`config.mk`:
```
export PLATFORM = ihp-sg13g2
export DESIGN_NAME = seg_scan_display
export DESIGN_NICKNAME = d
export VERILOG_FILES = /design/src/rtl/seg_scan_display.sv
export SDC_FILE = /design/constraint.sdc
export NUM_CORES = 1
export LEC_CHECK = 0
export BUFFER_PORTS_ARGS = -buffer_cell sg13g2_buf_4
export CORE_MARGIN = 24
export CORE_UTILIZATION = 45
export CTS_CLUSTER_DIAMETER = 80
export CTS_CLUSTER_SIZE = 8
export DETAILED_ROUTE_END_ITERATION = 10
export PLACE_DENSITY = 0.74
export SETUP_SLACK_MARGIN = 0.05
export SYNTH_ARGS = -nofsm -noshare
export SYNTH_HDL_FRONTEND = slang
export SYNTH_SLANG_ARGS = --single-unit
```
`constraint.sdc`:
```
create_clock -name Sys_CLK -period 1.6 [get_ports Sys_CLK]
set_clock_uncertainty 0.2 [all_clocks]
set_input_delay 0.24 -clock Sys_CLK [delete_from_list [all_inputs] [get_ports Sys_CLK]]
set_output_delay 0.24 -clock Sys_CLK [all_outputs]
set_load 0.05 [all_outputs]
```
`src/rtl/seg_scan_display.sv`:
```
// Multiplexed 7-segment scanner: per-slot prescaler, blanking, double-buffered digit data.
// Optional blink feature under `SEG_BLINK_EN` (adds Blink_Mask and BLINK_FRAMES).
module seg_scan_display #(
  parameter int DIGITS    = 2,
  parameter int SCAN_DIV  = 50000,
  parameter int BLANK_CYC = 16
`ifdef SEG_BLINK_EN
  , parameter int BLINK_FRAMES = 25
`endif
) (
  input  logic                  Sys_CLK,
  input  logic                  Sys_RST,
  input  logic [4*DIGITS-1:0]   Data_In,
  input  logic [DIGITS-1:0]     DP_In,
  input  logic                  Load,
  input  logic [DIGITS-1:0]     Digit_EN,
`ifdef SEG_BLINK_EN
  input  logic [DIGITS-1:0]     Blink_Mask,
`endif
  output logic [DIGITS-1:0]     COM,
  output logic [7:0]            SEG,
  output logic                  Frame_Done
);

  localparam int CW = $clog2(SCAN_DIV);
  localparam int IW = (DIGITS > 1) ? $clog2(DIGITS) : 1;
  localparam logic [CW-1:0] CNT_LAST  = CW'(SCAN_DIV - 1);
  localparam logic [CW-1:0] BLANK_END = CW'(BLANK_CYC);
  localparam logic [IW-1:0] IDX_LAST  = IW'(DIGITS - 1);

  logic [CW-1:0]       cnt;
  logic [IW-1:0]       idx;
  logic [4*DIGITS-1:0] shadow_data;
  logic [DIGITS-1:0]   shadow_dp;
  logic [4*DIGITS-1:0] disp_data;
  logic [DIGITS-1:0]   disp_dp;
  logic                pending;

  logic                tick;
  logic                wrap;
  logic                blink_ok;
  logic [3:0]          nib;
  logic                dp_cur;
  logic [6:0]          glyph;
  logic [DIGITS-1:0]   com_next;

`ifdef SEG_BLINK_EN
  localparam int FW = (BLINK_FRAMES > 1) ? $clog2(BLINK_FRAMES) : 1;
  localparam logic [FW-1:0] FRAME_LAST = FW'(BLINK_FRAMES - 1);

  logic [FW-1:0] frame_cnt;
  logic          blink_off;

  always_ff @(posedge Sys_CLK) begin
    if (!Sys_RST) begin
      frame_cnt <= '0;
      blink_off <= 1'b0;
    end else if (wrap) begin
      if (frame_cnt == FRAME_LAST) begin
        frame_cnt <= '0;
        blink_off <= ~blink_off;
      end else begin
        frame_cnt <= frame_cnt + 1'b1;
      end
    end
  end
`endif

  always_comb begin
    tick     = (cnt == CNT_LAST);
    wrap     = tick && (idx == IDX_LAST);
    nib      = disp_data[{idx, 2'b00} +: 4];
    dp_cur   = disp_dp[idx];
`ifdef SEG_BLINK_EN
    blink_ok = !(blink_off && Blink_Mask[idx]);
`else
    blink_ok = 1'b1;
`endif
    // Glyphs are active-low, bit 0 = segment a.
    case (nib)
      4'h0: glyph = 7'b1000000;
      4'h1: glyph = 7'b1111001;
      4'h2: glyph = 7'b0100100;
      4'h3: glyph = 7'b0110000;
      4'h4: glyph = 7'b0011001;
      4'h5: glyph = 7'b0010010;
      4'h6: glyph = 7'b0000010;
      4'h7: glyph = 7'b1111000;
      4'h8: glyph = 7'b0000000;
      4'h9: glyph = 7'b0010000;
      4'hA: glyph = 7'b0001000;
      4'hB: glyph = 7'b0000011;
      4'hC: glyph = 7'b1000110;
      4'hD: glyph = 7'b0100001;
      4'hE: glyph = 7'b0000110;
      default: glyph = 7'b0001110;
    endcase
    com_next = '1;
    if ((cnt >= BLANK_END) && Digit_EN[idx] && blink_ok)
      com_next[idx] = 1'b0;
  end

  always_ff @(posedge Sys_CLK) begin
    if (!Sys_RST) begin
      cnt         <= '0;
      idx         <= '0;
      shadow_data <= '0;
      shadow_dp   <= '0;
      disp_data   <= '0;
      disp_dp     <= '0;
      pending     <= 1'b0;
      COM         <= '1;
      SEG         <= '1;
      Frame_Done  <= 1'b0;
    end else begin
      cnt <= tick ? '0 : cnt + 1'b1;
      if (tick)
        idx <= (idx == IDX_LAST) ? '0 : idx + 1'b1;

      // A Load coinciding with the wrap bypasses the shadow so it is never a frame late.
      if (wrap) begin
        if (Load) begin
          shadow_data <= Data_In;
          shadow_dp   <= DP_In;
          disp_data   <= Data_In;
          disp_dp     <= DP_In;
          pending     <= 1'b0;
        end else if (pending) begin
          disp_data   <= shadow_data;
          disp_dp     <= shadow_dp;
          pending     <= 1'b0;
        end
      end else if (Load) begin
        shadow_data <= Data_In;
        shadow_dp   <= DP_In;
        pending     <= 1'b1;
      end

      COM        <= com_next;
      SEG        <= {~dp_cur, glyph};
      Frame_Done <= wrap;
    end
  end

endmodule
```
`ihp-sg13g2_excerpts/config.mk`:
```
# Some lines of ihp-sg13g2/config.mk
# The design's config.mk overrides what is set with ?=.
export DONT_USE_CELLS += \
sg13g2_lgcp_1 \
sg13g2_sighold \
sg13g2_slgcp_1 \
sg13g2_dfrbp_2
export CORE_MARGIN ?= 17.5
export PLACE_DENSITY ?= 0.65
export MIN_ROUTING_LAYER    ?= Metal2
export MAX_ROUTING_LAYER    ?= Metal5
```
`ihp-sg13g2_excerpts/tech.lef`:
```
# Some lines of ihp-sg13g2/lef/sg13g2_tech.lef
LAYER Metal1
  TYPE ROUTING ;
  DIRECTION HORIZONTAL ;
  PITCH 0.42 ;
  WIDTH 0.16 ;
END Metal1
LAYER Metal2
  TYPE ROUTING ;
  DIRECTION VERTICAL ;
  PITCH 0.48 ;
  WIDTH 0.20 ;
END Metal2
LAYER Metal3
  TYPE ROUTING ;
  DIRECTION HORIZONTAL ;
  PITCH 0.42 ;
  WIDTH 0.20 ;
END Metal3
LAYER Metal4
  TYPE ROUTING ;
  DIRECTION VERTICAL ;
  PITCH 0.48 ;
  WIDTH 0.20 ;
END Metal4
LAYER Metal5
  TYPE ROUTING ;
  DIRECTION HORIZONTAL ;
  PITCH 0.42 ;
  WIDTH 0.20 ;
END Metal5
# Some lines of ihp-sg13g2/lef/sg13g2_stdcell.lef
SITE CoreSite
  CLASS CORE ;
  SIZE 0.48 BY 3.78 ;
END CoreSite
```
`ihp-sg13g2_excerpts/setRC.tcl`:
```
# Some lines of ihp-sg13g2/setRC.tcl
# Resistance in kohm and capacitance in pF, per um of wire. Final timing uses extracted values instead.
set_layer_rc -layer Metal2 -resistance 2.53519E-03 -capacitance 1.69121E-04
set_layer_rc -layer Metal3 -resistance 1.54329E-03 -capacitance 1.82832E-04
set_layer_rc -layer Metal4 -resistance 6.31424E-04 -capacitance 1.66454E-04
set_layer_rc -layer Metal5 -resistance 6.84051E-04 -capacitance 8.57431E-05
set_wire_rc -signal -resistance 2.07259E-03 -capacitance 1.73072E-04
set_wire_rc -clock -resistance 2.48603E-03 -capacitance 1.44812E-04
```
`ihp-sg13g2_excerpts/cells.lib`:
```
/* An excerpt, not the whole library; the values are those that the flow read. It holds, for a
   selection of cell families, the type with the most total area after synthesis of the first run.
   Some cells of the worst setup path after layout of the first run are included. Some of that
   path's arcs have their delay table, with only the index points near the path's slews and loads.
   Where several tables fit an arc's edges, the slowest sets its delay; tables that set no delay on
   this path are left out. Further tables are examples, with their first few index points only.
   Everything else is left out. */
/* ihp-sg13g2/lib/sg13g2_stdcell_typ_1p20V_25C.lib */
library (sg13g2_stdcell_typ_1p20V_25C) {
  delay_model : table_lookup;
  capacitive_load_unit (1,pf);
  leakage_power_unit : "1pW";
  time_unit : "1ns";
  voltage_unit : "1V";
  input_threshold_pct_fall : 50;
  input_threshold_pct_rise : 50;
  nom_temperature : 25;
  nom_voltage : 1.2;
  output_threshold_pct_fall : 50;
  output_threshold_pct_rise : 50;
  slew_lower_threshold_pct_fall : 20;
  slew_lower_threshold_pct_rise : 20;
  slew_upper_threshold_pct_fall : 80;
  slew_upper_threshold_pct_rise : 80;
  operating_conditions (sg13g2_stdcell_typ_1p20V_25C) {
    process : 1;
    temperature : 25;
    voltage : 1.2;
  }
  power_lut_template (POWER_7x7ds1) {
    variable_1 : input_transition_time;
    variable_2 : total_output_net_capacitance;
  }
  lu_table_template (TIMING_DELAY_7x7ds1) {
    variable_1 : input_net_transition;
    variable_2 : total_output_net_capacitance;
  }
  power_lut_template (passive_POWER_7x1ds1) {
    variable_1 : input_transition_time;
  }
  cell (sg13g2_a21oi_1) {
    area : 9.072;
    cell_leakage_power : 114.477;
    pin (Y) {
      direction : "output";
      function : "!((A1*A2)+B1)";
      max_capacitance : 0.3;
    }
    pin (A1) {
      direction : "input";
      capacitance : 0.00301392;
      rise_capacitance : 0.00298592;
      fall_capacitance : 0.00304192;
    }
    pin (A2) {
      direction : "input";
      capacitance : 0.00304949;
      rise_capacitance : 0.00309582;
      fall_capacitance : 0.00300316;
    }
    pin (B1) {
      direction : "input";
      capacitance : 0.00287829;
      rise_capacitance : 0.0029488;
      fall_capacitance : 0.00280779;
    }
  }
  cell (sg13g2_buf_2) {
    area : 9.072;
    pin (X) {
      direction : "output";
      function : "A";
      max_capacitance : 0.6;
      timing () {
        related_pin : "A";
        timing_sense : positive_unate;
        timing_type : combinational;
        cell_rise (TIMING_DELAY_7x7ds1) {
          index_1 ("0.0966, 0.174, 0.3294");
          index_2 ("0.001, 0.0468");
          values ( \
            "0.0935084, 0.164723", \
            "0.117733, 0.190429", \
            "0.152792, 0.229717" \
          );
        }
      }
    }
    pin (A) {
      direction : "input";
      capacitance : 0.00261926;
      rise_capacitance : 0.002663;
      fall_capacitance : 0.00257552;
    }
  }
  cell (sg13g2_dfrbpq_1) {
    area : 48.9888;
    cell_leakage_power : 510.516;
    pin (Q) {
      direction : "output";
      function : "IQ";
      max_capacitance : 0.3;
      timing () {
        related_pin : "CLK";
        timing_sense : non_unate;
        timing_type : rising_edge;
        cell_fall (TIMING_DELAY_7x7ds1) {
          index_1 ("0.0186, 0.0966");
          index_2 ("0.0234, 0.039, 0.0648");
          values ( \
            "0.209118, 0.243731, 0.300859", \
            "0.246853, 0.281603, 0.338701" \
          );
        }
      }
    }
    pin (CLK) {
      direction : "input";
      capacitance : 0.00276968;
      rise_capacitance : 0.00296935;
      fall_capacitance : 0.00253673;
      internal_power () {
        rise_power (passive_POWER_7x1ds1) {
          index_1 ("0.0186, 0.0966, 0.174");
          values ( \
            "0.0110468, 0.0106605, 0.0106869" \
          );
        }
      }
    }
    pin (D) {
      direction : "input";
      capacitance : 0.00141962;
      rise_capacitance : 0.00140953;
      fall_capacitance : 0.00142972;
    }
    pin (RESET_B) {
      direction : "input";
      capacitance : 0.00508666;
      rise_capacitance : 0.00509659;
      fall_capacitance : 0.00507838;
    }
    ff (IQ,IQN) {
      clear : "RESET_B'";
      clocked_on : "CLK";
      next_state : "D";
    }
  }
  cell (sg13g2_mux2_1) {
    area : 18.144;
    cell_leakage_power : 246.339;
    pin (X) {
      direction : "output";
      function : "(!S*A0)+(S*A1)";
      max_capacitance : 0.3;
      timing () {
        related_pin : "S";
        timing_sense : negative_unate;
        timing_type : combinational;
        when : "(A0 * !A1)";
        cell_fall (TIMING_DELAY_7x7ds1) {
          index_1 ("0.0186, 0.0966, 0.174");
          index_2 ("0.001, 0.0234");
          values ( \
            "0.138607, 0.204684", \
            "0.171992, 0.237997", \
            "0.193266, 0.259153" \
          );
        }
      }
      internal_power () {
        related_pin : "S";
        rise_power (POWER_7x7ds1) {
          index_1 ("0.0186, 0.0966, 0.174");
          index_2 ("0.001, 0.0234");
          values ( \
            "0.00907677, 0.00945737", \
            "0.00898543, 0.00934673", \
            "0.00895423, 0.00924473" \
          );
        }
      }
    }
    pin (A0) {
      direction : "input";
      capacitance : 0.00278055;
      rise_capacitance : 0.00282301;
      fall_capacitance : 0.00273808;
    }
    pin (A1) {
      direction : "input";
      capacitance : 0.00288461;
      rise_capacitance : 0.0029269;
      fall_capacitance : 0.00284232;
    }
    pin (S) {
      direction : "input";
      capacitance : 0.00505031;
      rise_capacitance : 0.00509659;
      fall_capacitance : 0.00500403;
    }
  }
  cell (sg13g2_nand2_1) {
    area : 7.2576;
    cell_leakage_power : 81.2456;
    pin (Y) {
      direction : "output";
      function : "!(A*B)";
      max_capacitance : 0.3;
      timing () {
        related_pin : "A";
        timing_sense : negative_unate;
        timing_type : combinational;
        cell_fall (TIMING_DELAY_7x7ds1) {
          index_1 ("0.0186, 0.0966, 0.174");
          index_2 ("0.001, 0.0234, 0.039");
          values ( \
            "0.0301493, 0.124142, 0.187883", \
            "0.0529312, 0.165599, 0.230177", \
            "0.0657727, 0.201198, 0.27019" \
          );
        }
      }
    }
    pin (A) {
      direction : "input";
      capacitance : 0.00288593;
      rise_capacitance : 0.00292764;
      fall_capacitance : 0.00284422;
    }
    pin (B) {
      direction : "input";
      capacitance : 0.00297812;
      rise_capacitance : 0.00309603;
      fall_capacitance : 0.0028602;
    }
  }
  cell (sg13g2_nor4_2) {
    area : 21.7728;
    pin (Y) {
      direction : "output";
      function : "!(A+B+C+D)";
      max_capacitance : 0.6;
      timing () {
        related_pin : "A";
        timing_sense : negative_unate;
        timing_type : combinational;
        cell_rise (TIMING_DELAY_7x7ds1) {
          index_1 ("0.0186, 0.0966, 0.174");
          index_2 ("0.001, 0.0468");
          values ( \
            "0.111204, 0.386114", \
            "0.13666, 0.41212", \
            "0.153314, 0.431654" \
          );
        }
      }
      timing () {
        related_pin : "B";
        timing_sense : negative_unate;
        timing_type : combinational;
        cell_rise (TIMING_DELAY_7x7ds1) {
          index_1 ("0.0186, 0.0966");
          index_2 ("0.001, 0.0468, 0.078");
          values ( \
            "0.106402, 0.381209, 0.565723", \
            "0.131772, 0.407908, 0.592791" \
          );
        }
      }
    }
    pin (A) {
      direction : "input";
      capacitance : 0.00575888;
      rise_capacitance : 0.00569235;
      fall_capacitance : 0.0058254;
    }
    pin (B) {
      direction : "input";
      capacitance : 0.00571716;
      rise_capacitance : 0.00569981;
      fall_capacitance : 0.0057345;
    }
    pin (C) {
      direction : "input";
      capacitance : 0.00567206;
      rise_capacitance : 0.00570015;
      fall_capacitance : 0.00564397;
    }
    pin (D) {
      direction : "input";
      capacitance : 0.00553397;
      rise_capacitance : 0.00571868;
      fall_capacitance : 0.00534926;
    }
  }
}
```
## Use of the excerpt's cells after synthesis of the first run

Cells by type:

| cell | count | total area (µm²) |
|---|---|---|
| dfrbpq_1 | 49 | 2,400.5 |
| mux2_1 | 17 | 308.4 |
| a21oi_1 | 19 | 172.4 |
| nand2_1 | 21 | 152.4 |
| nor4_2 | 2 | 43.5 |
| buf_2 | 2 | 18.1 |
| types not in the excerpt (22) | 127 | 1,271.9 |
| total | 237 | 4,367.2 |

## Cell delays on the worst setup path of the routed design of the first run

Extracted parasitics: loads include the wires, and delays are computed at the effective capacitance, not at the whole load.

| launch | value |
|---|---|
| kind | register to register |
| clock arrival at the launching flip-flop | 0.2293 ns |

Arcs:

| cell | pins | transitions | wire delay to the input (ns) | input transition (ns) | load capacitance (pF) | cell delay (ns) | output arrival (ns) |
|---|---|---|---|---|---|---|---|
| dfrbpq_1 | CLK->Q | rise->fall | 0.0000 | 0.0472 | 0.0254 | 0.2271 | 0.4564 |
| nor4_2 | B->Y | fall->rise | 0.0003 | 0.0835 | 0.0120 | 0.1940 | 0.6507 |
| nand2_1 | A->Y | rise->fall | 0.0002 | 0.1600 | 0.0127 | 0.1318 | 0.7827 |
| nor4_2 | A->Y | fall->rise | 0.0002 | 0.1049 | 0.0083 | 0.1824 | 0.9653 |
| buf_2 | A->X | rise->rise | 0.0001 | 0.1308 | 0.0423 | 0.1687 | 1.1340 |
| mux2_1 | S->X | rise->fall | 0.0002 | 0.0961 | 0.0072 | 0.1902 | 1.3244 |

| at the end point | value |
|---|---|
| arrival | 1.3245 ns |
| required time | 1.5179 ns |
| setup slack | 0.1934 ns |

==> results of run 1 <==
-- worst register-to-register path, delay by kind of cell, from the launching register on --
family | cells | stage delay [ns]
and+or+nand+nor | 3 | 0.50
buffers and inverters | 1 | 0.17
muxes | 1 | 0.19
DFF | 1 | 0.23
-- cell usage after synthesis --
library cell,n
buf_8,2
nand2_1,21
dfrbpq_1,49
buf_1,8
a22oi_1,1
inv_1,4
nor4_1,4
nand3_1,11
nor3_1,5
xnor2_1,10
buf_2,2
nor2b_1,5
a21oi_1,19
and2_1,12
buf_4,3
nand2b_1,14
o21ai_1,10
and4_2,2
a21o_1,3
xor2_1,5
and3_1,2
tiehi,1
mux2_1,17
nor2_1,18
or2_1,1
or3_2,1
nand4_1,5
nor4_2,2
-- per-stage QoR --
stage	instances	total power, uW	utilization, %
after floorplan	285	1749	-
final	335	2274	57.03
after global routing	335	2358	57.03
after detailed placement	314	1790	54.34
after global placement	314	1787	54.34
after CTS	334	2293	56.86
-- path summary, 6_finish.rpt --
kind,end,slack [ns],cells after the start
hold / removal,shadow_data[4],0.01,3
setup reg to reg,disp_data[1],0.19,5
setup / recovery,disp_data[1],0.19,5
hold reg to reg,shadow_data[2],0.12,2
-- routing by layer --
metal,routed length [um],global-route usage (%),vias to the layer above,part of all wire (%)
Metal5,4,0,-,0.061
Metal1,-,-,983,-
Metal2,3617,11.03,729,56
Metal3,2843,7.220,14,44
Metal4,44,0,2,0.68
-- flip-flops by register name, summed over array words and instances, names as in the netlist, 2 cells and up --
name         flops
shadow_dp        2
shadow_data      8
cnt             16
SEG              8
COM              2
disp_dp          2
disp_data        8
-- report_power, final --
group | internal, uW | switching, uW | total, uW
Sequential | 1660 | 8.54 | 1670
Combinational | 46.4 | 58.2 | 105
Clock | 221 | 279 | 500
-- kinds of logic after synthesis --
kind of cell | share of synthesized area (%)
AO/OA/AOI/OAI | 7.145
XOR/XNOR | 4.986
buffers and inverters | 4.321
flip-flops | 54.97
multiplexers | 7.063
other | 0.1662
AND/OR/NAND/NOR | 21.35
-- repair_timing --
action,CTS,global route
setup buffers,0,1
endpoints found under the setup margin,0,8
hold buffers,4,0
hold endpoints to repair,4,0
gates resized for setup,0,1
-- area by class of cell --
type	count	area (sq um)	share of cell area [%]
multi-input combinational	168	1771	33.39
tie	49	355.6	6.705
clock buffer	9	130.6	2.463
sequential	49	2400	45.26
clock inverter	7	38.10	0.7184
inverter	4	21.77	0.4105
timing repair buffer	49	586.1	11.05
==> flow_summary.yaml, run 1 <==
sta:
  fin_crit_ns: 1.407
  fmax_mhz: 710.9
  fin_hold_ws_ns: 0.01352
  rsz0062_at_grt: "no"
  relSlewSlack_pct: 87.58
  setup_slack_ns: 0.1934
  fanout_violations: 0
  min_period_over_period_pct: 87.91
  finalMaxSlewViolations: 0
  fin_tns_setup_ns: 0
  finalSetupViolCount: 0
  hold_viol: 0
  max_slew.worst_pin.slew_ns: 0.3115
cts:
  cts.clk_slew.worst_paths_ns: 0.05
  cts_tree: "done"
  cts-buffers-inserted: 9
  cts_root_buf: "buf_4"
  ctsHtreeMaxLevel: 3
  clock_latency_ns: 0.23
  cts.sinks: 49
  cts_buffer_depth: 2
drt:
  drtIter0Drc: 94
  first_pass_iters: 4
  via_per_inst: 5.158
  vias: 1728
  wl_um: 6510
  drc_errors: 0
  wl_per_cell_um: 19.43
  drt.antenna.violating_nets: 0
final_layout:
  layout.nets: 345
  fin_area_sq_mm: 0.005303
  drive_gt1_share_pct: 12.84
  n_antenna_cell: 0
  area_delta_synth_final_pct: 21.44
  most-common-layout-cells: "dfrbpq_1, tiehi, buf_4, nand2_1, a21oi_1"
  fillers: 504
setup_path:
  r2r-start: "cnt[11]"
  cp-start-kind: "register"
  max_stage_delay_ns: 0.23
  path_buf_inv: 1
  path_class: "register to register"
  crit_chain: "nor4_2 > nand2_1 > nor4_2 > buf_2 > mux2_1"
  required_ns: 1.52
  cp_max_fo: 7
  crit_arrival_ns: 1.32
  cpMostUsedCell: "nor4_2"
  end_kind: "register"
  cp-startpoint: "cnt[11]"
  crit_family: "simple AND/OR/NAND/NOR gates"
  slowest_stage: "dfrbpq_1"
die:
  die_area_sq_mm: 0.02147
  tap_cells: 0
  initial_utilization_pct: 46.97
  die_w_um: 146.5
  ioPinCount: 26
  core_area_sq_mm: 0.009299
  row_count: 25
  die_h_um: 146.5
logic_synthesis:
  avgSynthCellArea_sq_um: 18.43
  syn_area_sq_mm: 0.004367
  synth_top_area_share_pct: 54.97
  synthCells: 237
  yosysSeqAreaShare_pct: 54.97
  synthDistinctLibCells: 28
  ys_warn_count: 2
  synthTopCellsByArea: "dfrbpq_1, mux2_1, a21oi_1"
  ys_ff_latch: 49
  synth_area_leader_cell: "dfrbpq_1"
placement:
  place_congestion: 0.4775
  placed_cell_area_sq_mm: 0.005053
  dpl_worst_slack_ns: 0.1400
  hpwl_um: 4880
  portBuffers: 25
grt:
  antenna_found_initial: 0
  grt_pass1_vias: 1849
  grt_use_total_pct: 4.457
  grt_max_degree: 9
  grt_first_pass_wirelength_um: 10920
  overflow: 0
pwr:
  cellLeakagePower_uw: 0.2744
  p_per_area_mw_per_mm2: 428.8
  vdd.ir_drop.worst_v: 0.003476
worst_hold_path:
  hold_path_class: "input port to register"
  hold_start: "Data_In[4]"
status:
  outcome: "completed"
flow_run:
  max-cap-violations: 0
(Power assumes the default switching activity.)
==> run 2, diff against run 1 <==
--- a/config.mk
+++ b/config.mk
@@ -11,7 +11,8 @@
 export CTS_CLUSTER_DIAMETER = 80
 export CTS_CLUSTER_SIZE = 8
 export DETAILED_ROUTE_END_ITERATION = 10
-export PLACE_DENSITY = 0.74
+export GPL_TIMING_DRIVEN = 0
+export PLACE_DENSITY_LB_ADDON = 0.15
 export SETUP_SLACK_MARGIN = 0.05
 export SYNTH_ARGS = -nofsm -noshare
 export SYNTH_HDL_FRONTEND = slang
==> flow_summary.yaml, run 2 (synthesized netlist as in run 1, its figures left out) <==
drt:
  via_per_inst: 5.261
  drtIter0Drc: 110
  drt.antenna.violating_nets: 0
  wl_um: 7448
  drc_errors: 0
  wl_per_cell_um: 21.34
  first_pass_iters: 4
  vias: 1836
final_layout:
  fin_area_sq_mm: 0.005498
  n_antenna_cell: 0
  layout_commonest_cell: "tiehi"
  largest_reg_flops: 16
  fillers: 503
  largest_register: "cnt"
  area_delta_synth_final_pct: 25.88
  drive_gt1_share_pct: 14.90
  most-common-layout-cells: "tiehi, dfrbpq_1, buf_4, buf_1, nand2_1"
  layout.nets: 359
setup_path:
  cpMostUsedCell: "buf_1"
  r2r-start: "cnt[1]"
  cp_max_fo: 5
  cp-startpoint: "cnt[1]"
  reg2reg_depth: 7
  r2r_end: "cnt[4]"
  crit_arrival_ns: 1.37
  slowest_stage: "and4_2"
  max_stage_delay_ns: 0.24
  cp-start-kind: "register"
  ff2ff_setup_slack_ns: 0.16
  required_ns: 1.53
  end_kind: "register"
  crit_chain: "and4_2 > nand3_1 > o21ai_1 > buf_1 > buf_1 > buf_1 > nor2_1"
  path_class: "register to register"
pwr:
  p_per_area_mw_per_mm2: 415.3
  vdd.ir_drop.worst_v: 0.002661
  cellLeakagePower_uw: 0.2623
die:
  die_h_um: 146.5
  initial_utilization_pct: 46.97
  tap_cells: 0
  row_count: 25
  die_w_um: 146.5
  core_area_sq_mm: 0.009299
  die_area_sq_mm: 0.02147
  ioPinCount: 26
cts:
  cts_tree: "done"
  clock_latency_ns: 0.24
  cts_root_buf: "buf_4"
  cts.clk_slew.worst_paths_ns: 0.05
  ctsHtreeMaxLevel: 3
  cts_buffer_depth: 2
  cts-buffers-inserted: 9
  cts.sinks: 49
sta:
  min_period_over_period_pct: 90.12
  fin_hold_ws_ns: 0.004382
  fanout_violations: 0
  finalSetupViolCount: 0
  fin_crit_ns: 1.442
  rsz0062_at_grt: "no"
  relSlewSlack_pct: 92.11
  max_slew.worst_pin.slew_ns: 0.1979
  fmax_mhz: 693.5
  finalMaxSlewViolations: 0
  hold_viol: 0
worst_hold_path:
  worstHoldEndpoint: "shadow_data[7]"
  hold_path_class: "input port to register"
  hold_start: "Data_In[7]"
  min_path_cells: 3
placement:
  hpwl_um: 5493
  placed_cell_area_sq_mm: 0.005151
  place_congestion: 0.4800
  portBuffers: 24
grt:
  grt_first_pass_wirelength_um: 12180
  antenna_found_initial: 0
  grt_use_total_pct: 5.115
  grt_pass1_vias: 1984
  grt_max_degree: 9
  overflow: 0
flow_run:
  max-cap-violations: 0
status:
  outcome: "completed"
run 2: cell types whose count changed in the layout (fill, tap and decap cells not counted), sizes merged:
| cell | previous run | this run |
|---|---|---|
| buf | 54 | 66 |
| dlygate4sd3 | 4 | 6 |
run 2: report_power, final:
part	switching [uW]	internal, uW	total (uW)
sequential	8.82	1660	1670
clock	277	220	497
combinational	62.6	52.3	115
run 2: timing repair:
action / in CTS / in global routing
hold buffers: 4 / 2
setup buffers: 4 / 2
setup endpoints to repair: 17 / 20
hold endpoints to repair: 4 / 2
pin swaps: 1 / 4
resized for setup: 3 / 5
run 2: final cells by class:
| cell class | instances | area (sq um) | area share (%) |
|---|---|---|---|
| tie cells | 49 | 355.6 | 6.469 |
| flip-flops and latches | 49 | 2402 | 43.70 |
| inverters | 4 | 21.77 | 0.3960 |
| clock buffers | 9 | 130.6 | 2.376 |
| repair buffers | 48 | 586.1 | 10.66 |
| plain buffers | 15 | 166.9 | 3.036 |
| multi-input cells | 168 | 1796 | 32.67 |
| clock inverters | 7 | 38.10 | 0.6931 |
run 2: worst max path at each step:
stage	end	slack [ns]	cells past startpoint
floorplan	disp_data[4]	0.32	5
global placement	cnt[15]	0.17	5
detailed placement	disp_dp[0]	-0.10	6
CTS	cnt[15]	0.05	6
global route	cnt[15]	0.05	7
finish	cnt[4]	0.16	7
run 2: per-stage QoR:
stage          utilization (%)  power, uW  cells  setup TNS, ns  setup WS, ns
6_report                 59.12       2283    349              0        0.1580
2_1_floorplan                -       1749    285              0        0.3223
3_3_place_gp             54.46       1789    309              0        0.1695
5_1_grt                  59.12       2369    349              0       0.05260
4_1_cts                  58.30       2299    345              0       0.05361
3_5_place_dp             55.40       1796    321         -1.274       -0.1002
run 2: per-layer routing:
layer / vias to the layer above / routed length (um) / global-route usage [%] / share of wire, %
Metal2: 796 / 3931 / 12.75 / 53
Metal3: 24 / 3376 / 8.184 / 45
Metal4: 0 / 140 / 0.04249 / 1.9
Metal5: - / 0 / 0 / 0
Metal1: 1016 / - / - / -
run 2: worst max-delay path: cells and delay by family, from the launching register on:
| family | cells | cell delay, ns |
|---|---|---|
| buf+inv | 3 | 0.27 |
| simple gates | 3 | 0.43 |
| compound gates | 1 | 0.20 |
| flops | 1 | 0.23 |
==> run 3, diff against run 2 <==
--- a/config.mk
+++ b/config.mk
@@ -6,14 +6,17 @@
 export NUM_CORES = 1
 export LEC_CHECK = 0
 export BUFFER_PORTS_ARGS = -buffer_cell sg13g2_buf_4
+export CELL_PAD_IN_SITES_DETAIL_PLACEMENT = 1
+export CELL_PAD_IN_SITES_GLOBAL_PLACEMENT = 1
 export CORE_MARGIN = 24
 export CORE_UTILIZATION = 45
 export CTS_CLUSTER_DIAMETER = 80
 export CTS_CLUSTER_SIZE = 8
 export DETAILED_ROUTE_END_ITERATION = 10
 export GPL_TIMING_DRIVEN = 0
-export PLACE_DENSITY_LB_ADDON = 0.15
+export PLACE_DENSITY = 0.78
 export SETUP_SLACK_MARGIN = 0.05
+export SLEW_MARGIN = 20
 export SYNTH_ARGS = -nofsm -noshare
 export SYNTH_HDL_FRONTEND = slang
 export SYNTH_SLANG_ARGS = --single-unit
==> flow_summary.yaml, run 3 (synthesized netlist as in run 1, its figures left out) <==
drt:
  wl_per_cell_um: 22.39
  via_per_inst: 5.188
  vias: 1821
  drc_errors: 0
  drtIter0Drc: 99
  wl_um: 7859
  drt.antenna.violating_nets: 0
  first_pass_iters: 4
cts:
  cts_tree: "done"
  cts_buffer_depth: 2
  clock_latency_ns: 0.23
  cts.clk_slew.worst_paths_ns: 0.05
  cts-buffers-inserted: 9
  cts_root_buf: "buf_4"
  cts.sinks: 49
  ctsHtreeMaxLevel: 3
final_layout:
  fillers: 631
  layout_commonest_cell: "tiehi"
  most-common-layout-cells: "tiehi, dfrbpq_1, buf_4, buf_1, nand2_1"
  layout.nets: 361
  layout.cells.non_filler: 351
  n_antenna_cell: 0
  largest_reg_flops: 16
  largest_register: "cnt"
  area_delta_synth_final_pct: 26.34
  drive_gt1_share_pct: 15.10
setup_path:
  required_ns: 1.52
  cp-start-kind: "register"
  crit_arrival_ns: 1.38
  path_class: "register to register"
  end_kind: "register"
  cp_max_fo: 8
die:
  die_w_um: 146.5
  die_h_um: 146.5
  core_area_sq_mm: 0.009299
  ioPinCount: 26
  initial_utilization_pct: 46.97
  die_area_sq_mm: 0.02147
  row_count: 25
  tap_cells: 0
sta:
  finalMaxSlewViolations: 0
  fin_tns_setup_ns: 0
  relSlewSlack_pct: 91.65
  max_slew.worst_pin.slew_ns: 0.2094
  hold_viol: 0
  fanout_violations: 0
  finalSetupViolCount: 0
  fmax_mhz: 685.5
  fin_hold_ws_ns: 0.005806
  fin_crit_ns: 1.459
  min_period_over_period_pct: 91.17
  rsz0062_at_grt: "no"
grt:
  antenna_found_initial: 0
  grt_pass1_vias: 1994
  grt_max_degree: 9
  grt_use_total_pct: 5.231
  grt_first_pass_wirelength_um: 12600
  overflow: 0
pwr:
  cellLeakagePower_uw: 0.2284
  switching_share_pct: 15.43
  p_per_area_mw_per_mm2: 414.9
  combPwrFrac_pct: 5.2
  p_seq_share_pct: 72.9
  p_int_uw: 1936
  power.switching_uw: 353.2
  vdd.ir_drop.worst_v: 0.002482
  clkPwrFrac_pct: 21.9
placement:
  portBuffers: 24
  place_congestion: 0.4889
  dp.cells: 321
  hpwl_um: 5828
flow_run:
  max-cap-violations: 0
status:
  outcome: "completed"
worst_hold_path:
  hold_path_class: "input port to register"
-- run 3: final cells by class --
type | count | area, sq um | area share [%]
sequential | 49 | 2402 | 43.54
multi-input combinational | 168 | 1789 | 32.42
inverter | 4 | 21.77 | 0.3946
clock buffer | 9 | 130.6 | 2.368
clock inverter | 7 | 38.10 | 0.6906
buffer | 15 | 166.9 | 3.025
timing repair buffer | 50 | 613.3 | 11.11
tie | 49 | 355.6 | 6.445
-- run 3: timing repair --
item | in CTS | in global routing
setup buffers | 4 | 3
hold endpoints to repair | 5 | 2
endpoints found under the setup margin | 17 | 20
hold buffers | 5 | 2
gates resized for setup | 4 | 3
pin swaps | 3 | 5
-- run 3: path summary, 6_finish.rpt --
check,endpoint,slack [ns],cells after the start,startpoint
max,cnt[8],0.14,7,cnt[0]
min,shadow_data[2],0.006,3,Data_In[2]
max reg2reg,cnt[8],0.14,7,cnt[0]
min reg2reg,shadow_data[1],0.12,2,shadow_data[1]
-- run 3: power by group through the flow --
stage / clock, uW / combinational, uW / sequential, uW
after detailed placement: 0 / 104 / 1690
after floorplan: 0 / 46.8 / 1700
final: 501 / 118 / 1670
after global placement: 0 / 98.0 / 1690
after global routing: 569 / 132 / 1670
after CTS: 522 / 114 / 1670
-- run 3: per-stage QoR --
| stage | setup WS (ns) | total power, uW | utilization [%] | area (sq um) |
|---|---|---|---|---|
| floorplan | 0.3223 | 1749 | - | 4716 |
| global placement | 0.1542 | 1790 | 54.46 | 5064 |
| detailed placement | -0.1384 | 1797 | 55.40 | 5151 |
| CTS | 0.05644 | 2305 | 58.61 | 5450 |
| global route | 0.01503 | 2369 | 59.34 | 5518 |
| finish | 0.1412 | 2289 | 59.34 | 5518 |
-- run 3: worst max-delay path: stages, from the launching register on --
cell      delay (ns)
dfrbpq_1        0.25
and4_2          0.25
nand3_1         0.14
o21ai_1         0.14
buf_2           0.12
buf_8           0.07
buf_2           0.12
nor2_1          0.06
-- run 3: routing by layer --
metal	wire length, um	vias to the layer above	global-route usage, %
Metal3	3539	15	8.527
Metal2	4212	790	12.87
Metal1	-	1016	-
Metal5	0	-	0
Metal4	107	0	0
